$ cat src/rtl/axis_rule_filter.sv
// -----------------------------------------------------------------------------
// axis_rule_filter
//   AXI4-Stream packet filter. The first beat of each packet (the header) has a
//   field of FIELD_WIDTH bits at FIELD_LSB compared against NUM_RULES masked
//   match rules. The whole packet is then forwarded or dropped, in allow-list
//   (forward on match) or deny-list (drop on match) mode. Forwarded and dropped
//   packets are counted at their header. Forwarded beats leave through a single
//   output register, so there is no combinational path from in_* to out_*.
//
// Ports
//   aclk, aresetn            clock (rising edge), asynchronous active-low reset
//   in_tvalid/tready/tdata/tkeep/tlast     upstream AXI4-Stream slave
//   out_tvalid/tready/tdata/tkeep/tlast    downstream AXI4-Stream master
//   cfg_mode                 0 = allow-list, 1 = deny-list
//   cfg_rule_en              per-rule enable
//   cfg_rule_value           rule i value at [i*FIELD_WIDTH +: FIELD_WIDTH]
//   cfg_rule_mask            rule i mask, 1 = bit compared
//   pass_count, drop_count   packet statistics, wrap modulo 2^COUNT_WIDTH
// -----------------------------------------------------------------------------
module axis_rule_filter #(
  parameter int DATA_WIDTH  = 32,
  parameter int FIELD_LSB   = 0,
  parameter int FIELD_WIDTH = 16,
  parameter int NUM_RULES   = 4,
  parameter int COUNT_WIDTH = 32
) (
  input  logic                             aclk,
  input  logic                             aresetn,
  input  logic                             in_tvalid,
  output logic                             in_tready,
  input  logic [DATA_WIDTH-1:0]            in_tdata,
  input  logic [DATA_WIDTH/8-1:0]          in_tkeep,
  input  logic                             in_tlast,
  output logic                             out_tvalid,
  input  logic                             out_tready,
  output logic [DATA_WIDTH-1:0]            out_tdata,
  output logic [DATA_WIDTH/8-1:0]          out_tkeep,
  output logic                             out_tlast,
  input  logic                             cfg_mode,
  input  logic [NUM_RULES-1:0]             cfg_rule_en,
  input  logic [NUM_RULES*FIELD_WIDTH-1:0] cfg_rule_value,
  input  logic [NUM_RULES*FIELD_WIDTH-1:0] cfg_rule_mask,
  output logic [COUNT_WIDTH-1:0]           pass_count,
  output logic [COUNT_WIDTH-1:0]           drop_count
);

  localparam logic [1:0] ST_HDR  = 2'd0;
  localparam logic [1:0] ST_PASS = 2'd1;
  localparam logic [1:0] ST_DROP = 2'd2;

  // OR of all enabled rule hits; an enabled rule with a zero mask hits anything.
  function automatic logic rule_match(
    input logic [FIELD_WIDTH-1:0]           field,
    input logic [NUM_RULES-1:0]             en,
    input logic [NUM_RULES*FIELD_WIDTH-1:0] val,
    input logic [NUM_RULES*FIELD_WIDTH-1:0] msk
  );
    logic hit;
    hit = 1'b0;
    for (int i = 0; i < NUM_RULES; i++) begin
      if (en[i] && (((field ^ val[i*FIELD_WIDTH +: FIELD_WIDTH]) &
                     msk[i*FIELD_WIDTH +: FIELD_WIDTH]) == '0)) begin
        hit = 1'b1;
      end
    end
    return hit;
  endfunction

  logic [1:0]              state;
  logic                    vld_p1;
  logic [DATA_WIDTH-1:0]   tdata_p1;
  logic [DATA_WIDTH/8-1:0] tkeep_p1;
  logic                    tlast_p1;

  logic match_p0;
  logic fwd_p0;
  logic out_free;
  logic accept;
  logic load_p0;

  // Stage 0: header decision and handshake. Config only matters while in HDR,
  // so mid-packet config changes cannot touch a packet already in flight.
  always_comb begin
    match_p0  = rule_match(in_tdata[FIELD_LSB +: FIELD_WIDTH], cfg_rule_en,
                           cfg_rule_value, cfg_rule_mask);
    fwd_p0    = cfg_mode ? !match_p0 : match_p0;
    out_free  = !vld_p1 || out_tready;
    // Beats being dropped never wait on the output register.
    in_tready = (state == ST_DROP) || (state == ST_HDR && !fwd_p0) || out_free;
    accept    = in_tvalid && in_tready;
    load_p0   = accept && ((state == ST_HDR && fwd_p0) || (state == ST_PASS));
  end

  always_ff @(posedge aclk or negedge aresetn) begin
    if (!aresetn) begin
      state      <= ST_HDR;
      pass_count <= '0;
      drop_count <= '0;
    end else if (accept) begin
      case (state)
        ST_HDR: begin
          if (fwd_p0) pass_count <= pass_count + COUNT_WIDTH'(1);
          else        drop_count <= drop_count + COUNT_WIDTH'(1);
          if (!in_tlast) state <= fwd_p0 ? ST_PASS : ST_DROP;
        end
        ST_PASS, ST_DROP: begin
          if (in_tlast) state <= ST_HDR;
        end
        default: state <= ST_HDR;
      endcase
    end
  end

  // Stage 1: output register, held while stalled downstream.
  always_ff @(posedge aclk or negedge aresetn) begin
    if (!aresetn) begin
      vld_p1   <= 1'b0;
      tdata_p1 <= '0;
      tkeep_p1 <= '0;
      tlast_p1 <= 1'b0;
    end else if (load_p0) begin
      vld_p1   <= 1'b1;
      tdata_p1 <= in_tdata;
      tkeep_p1 <= in_tkeep;
      tlast_p1 <= in_tlast;
    end else if (out_tready) begin
      vld_p1   <= 1'b0;
    end
  end

  assign out_tvalid = vld_p1;
  assign out_tdata  = tdata_p1;
  assign out_tkeep  = tkeep_p1;
  assign out_tlast  = tlast_p1;

endmodule
$ cat config.mk
export PLATFORM = ihp-sg13g2
export DESIGN_NAME = axis_rule_filter
export DESIGN_NICKNAME = d
export VERILOG_FILES = /design/src/rtl/axis_rule_filter.sv
export SDC_FILE = /design/constraint.sdc
export NUM_CORES = 1
export LEC_CHECK = 0
export BUFFER_PORTS_ARGS = -buffer_cell sg13g2_buf_2
export CAP_MARGIN = 20
export CORE_UTILIZATION = 25
export DETAILED_ROUTE_END_ITERATION = 8
export GPL_ROUTABILITY_DRIVEN = 1
export PLACE_DENSITY_LB_ADDON = 0.2
export SYNTH_ARGS = -nofsm -noshare
export SYNTH_HDL_FRONTEND = slang
export SYNTH_SLANG_ARGS = --single-unit
$ cat constraint.sdc
create_clock -name aclk -period 3.7 [get_ports aclk]
set_input_delay 0.925 -clock aclk [delete_from_list [all_inputs] [get_ports aclk]]
set_output_delay 0.925 -clock aclk [all_outputs]
set_load 0.005 [all_outputs]
==> flow_summary.yaml <==
clock_network:
  htree_levels: 4
  clockBufferDepth: 2
  clk_pin_slew_ns: 0.03
  cts_sinks: 104
  postCtsHoldBufs: 0
  cts_made_buffers: 17
  root_buffer: "buf_8"
  cts_setup_buffers: 0
  cts-resized-gates: 0
  cts_tree: "built"
  clock_latency_ns: 0.30
synth:
  ys_warn_count: 1
  synth_fp_nets: 687
  yosysSeqAreaShare_pct: 49.6
  netlist_area_um2: 10300
  synth_top_area_share_pct: 49.6
  syn_inst: 513
  syn_area_per_cell_um2: 20.0
  synth-seq-cells: 104
  synth_common_cells: "dfrbpq_1 (104), xor2_1 (81), xnor2_1 (48)"
  yosysMostFrequentCell: "dfrbpq_1"
  synth_top_area_cell: "dfrbpq_1"
  netlist_top_cells_area: "dfrbpq_1 (50%), xor2_1 (11%), mux2_1 (7.2%)"
  synth_ff_type: "dfrbpq_1"
  yosysUniqueCellTypes: 27
placement:
  place_congestion: 0.651
  place.port_buffers: 276
  dp.cells: 788
  dp_hpwl_mm: 23.4
finish:
  area_growth_pct: 28.4
  diodes: 0
  fin_util_pct: 32.6
  layoutNonFillerInstCount: 813
  nets: 981
  drive_gt1_share_pct: 36.7
routing:
  dr.first_iter.drc_count: 210
  wl_metal2_mm: 13.2
  dr_wl_metal3_mm: 14.5
  drt_pre_antenna_iters: 4
  dr_wl_metal4_um: 268
  vias: 4546
  vias_per_cell: 5.59
  wl_per_cell_um: 34.4
  ant_nets: 0
  wl_mm: 28.0
  drc_errors: 0
timing:
  fin_crit_ns: 3.24
  setup_viol: 0
  fmax_ghz: 0.308
  clock_skew_ns: 0.00547
  drv_fanout: 1
  slew_headroom_pct: 84.1
  report.final.slew_viol_count: 0
  setup_tns_ns: 0
  min_period_over_period_pct: 87.7
  worst_pin_slew_ns: 0.398
  final_hold_viol_count: 0
  rsz0062_at_grt: "no"
power:
  p_int_mw: 2.80
  p_sw_uw: 688
  power.density_nw_per_um2: 264
  power.leakage_nw: 1780
  power_frac_seq_pct: 54.8
  total_power_mw: 3.49
  irDropWorstVdd_uv: 5530
  p_clk_share_pct: 28.7
  swShare_pct: 19.7
  combPwrFrac_pct: 16.5
critical_path:
  crit_required_ns: 2.77
  cpLargestDelayFamily: "simple AND/OR/NAND/NOR gates"
  cp_cell_sequence: "buf_2, xor2_1, a22oi_1, nand4_1, nor3_1, nor4_2, xnor2_1, a21oi_1, or2_1, buf_2"
  crit_top_cell: "buf_2"
  rr_worst_depth: 9
  rr_endpoint: "pass_count[24]"
  path_class: "in -> out"
  max_stage_delay_ns: 0.32
  crit_path_end_kind: "output pin"
  timing.rr.start: "pass_count[3]"
  regToRegSetupSlack_ns: 1.50
  worst_ep_arrival_time_ns: 2.32
  critPathBufInv: 2
  crit_path_max_fanout: 5
  crit_slowest_cell: "nor4_2"
  startpoint_type: "input pin"
global_route:
  grt_pass1_wl_mm: 40.9
  grt_overflow: 0
  track_usage_pct: 6.55
  antenna_found_initial: 0
  grt_pass1_vias: 5203
  grt_max_degree: 17
flow_run:
  cap_violations: 0
min_path:
  hold_path.class: "reg -> reg"
  hold_start: "drop_count[31]"
  hold_depth: 1
  hold_end: "drop_count[31]"
floorplan:
  rows: 53
  tap-cell-count: 0
  die_area_um2: 56500
  die_width_um: 238
  io_pins: 277
  die_y_um: 238
  core_um2: 40500
  start_util_pct: 25.4
run_status:
  status: "complete, but fails checks"
  violations: "fanout limit"
==> state kept, by name (all words and copies together), names as in the netlist <==
name,flops
out_tvalid,1
out_tkeep,4
out_tdata,32
pass_count,32
drop_count,32
state,2
out_tlast,1
==> logic make-up after synthesis <==
family	count (synthesis)	share of synthesized area (%)
simple gates	146	13.7
xor+xnor	129	18.2
flops	104	49.6
buf+inv	55	7.41
mux	41	7.24
compound gates	38	3.85
==> cell type report <==
type                       count  area, um^2
clock buffer                  17         749
inverter                      18        98.0
multi-input combinational    354        4430
clock inverter                 8        43.5
fill                        2679       27300
timing repair buffer         312        2790
sequential                   104        5090
==> metrics by stage <==
| step | hold slack, ns | instance area [um^2] | worst slack [ns] |
|---|---|---|---|
| floorplan | 0.264 | 10300 | 0.717 |
| global placement | 0.266 | 12400 | 0.397 |
| detailed placement | 0.269 | 12400 | 0.401 |
| CTS | 0.277 | 13200 | 0.396 |
| global route | 0.288 | 13200 | 0.241 |
| finish | 0.278 | 13200 | 0.456 |
==> routing by layer <==
metal   share of wire, %  up-vias  track usage [%]
Metal1                 -     2435                -
Metal5                 0        -                0
Metal4              0.96        0                0
Metal3                52       43             12.2
Metal2                47     2068             14.1
==> cell usage in the layout, fill, tap and decap left out, types with 7 or more instances in the layout <==
cell,synthesis,routed
buf_2,3,278
dfrbpq_1,104,104
xor2_1,81,81
xnor2_1,48,48
mux2_1,41,41
buf_1,13,32
a22oi_1,29,29
nand4_1,29,29
inv_1,18,26
nand2_1,26,26
nor3_1,24,24
nand3_1,17,17
buf_16,3,16
nor2_1,15,15
and4_1,10,10
and2_1,9,9
o21ai_1,8,8
and3_1,7,7
==> worst max path at each step <==
stage / startpoint / end / slack [ns] / cells past startpoint
global route: in_tdata[1] / in_tready / 0.24 / 10
finish: in_tdata[1] / in_tready / 0.46 / 10
global placement: in_tdata[1] / in_tready / 0.40 / 10
detailed placement: in_tdata[1] / in_tready / 0.40 / 10
CTS: in_tdata[1] / in_tready / 0.40 / 10
floorplan: in_tdata[15] / in_tready / 0.72 / 9
==> power by group through the flow <==
stage / clock [mW] / sequential (mW) / combinational, mW
after global placement: 0 / 1.93 / 0.593
after global routing: 1.07 / 1.94 / 0.635
after detailed placement: 0 / 1.92 / 0.596
after floorplan: 0 / 1.91 / 0.286
after CTS: 1.03 / 1.92 / 0.592
final: 1.00 / 1.91 / 0.577
No activity file was read; power rests on OpenSTA's default activity.
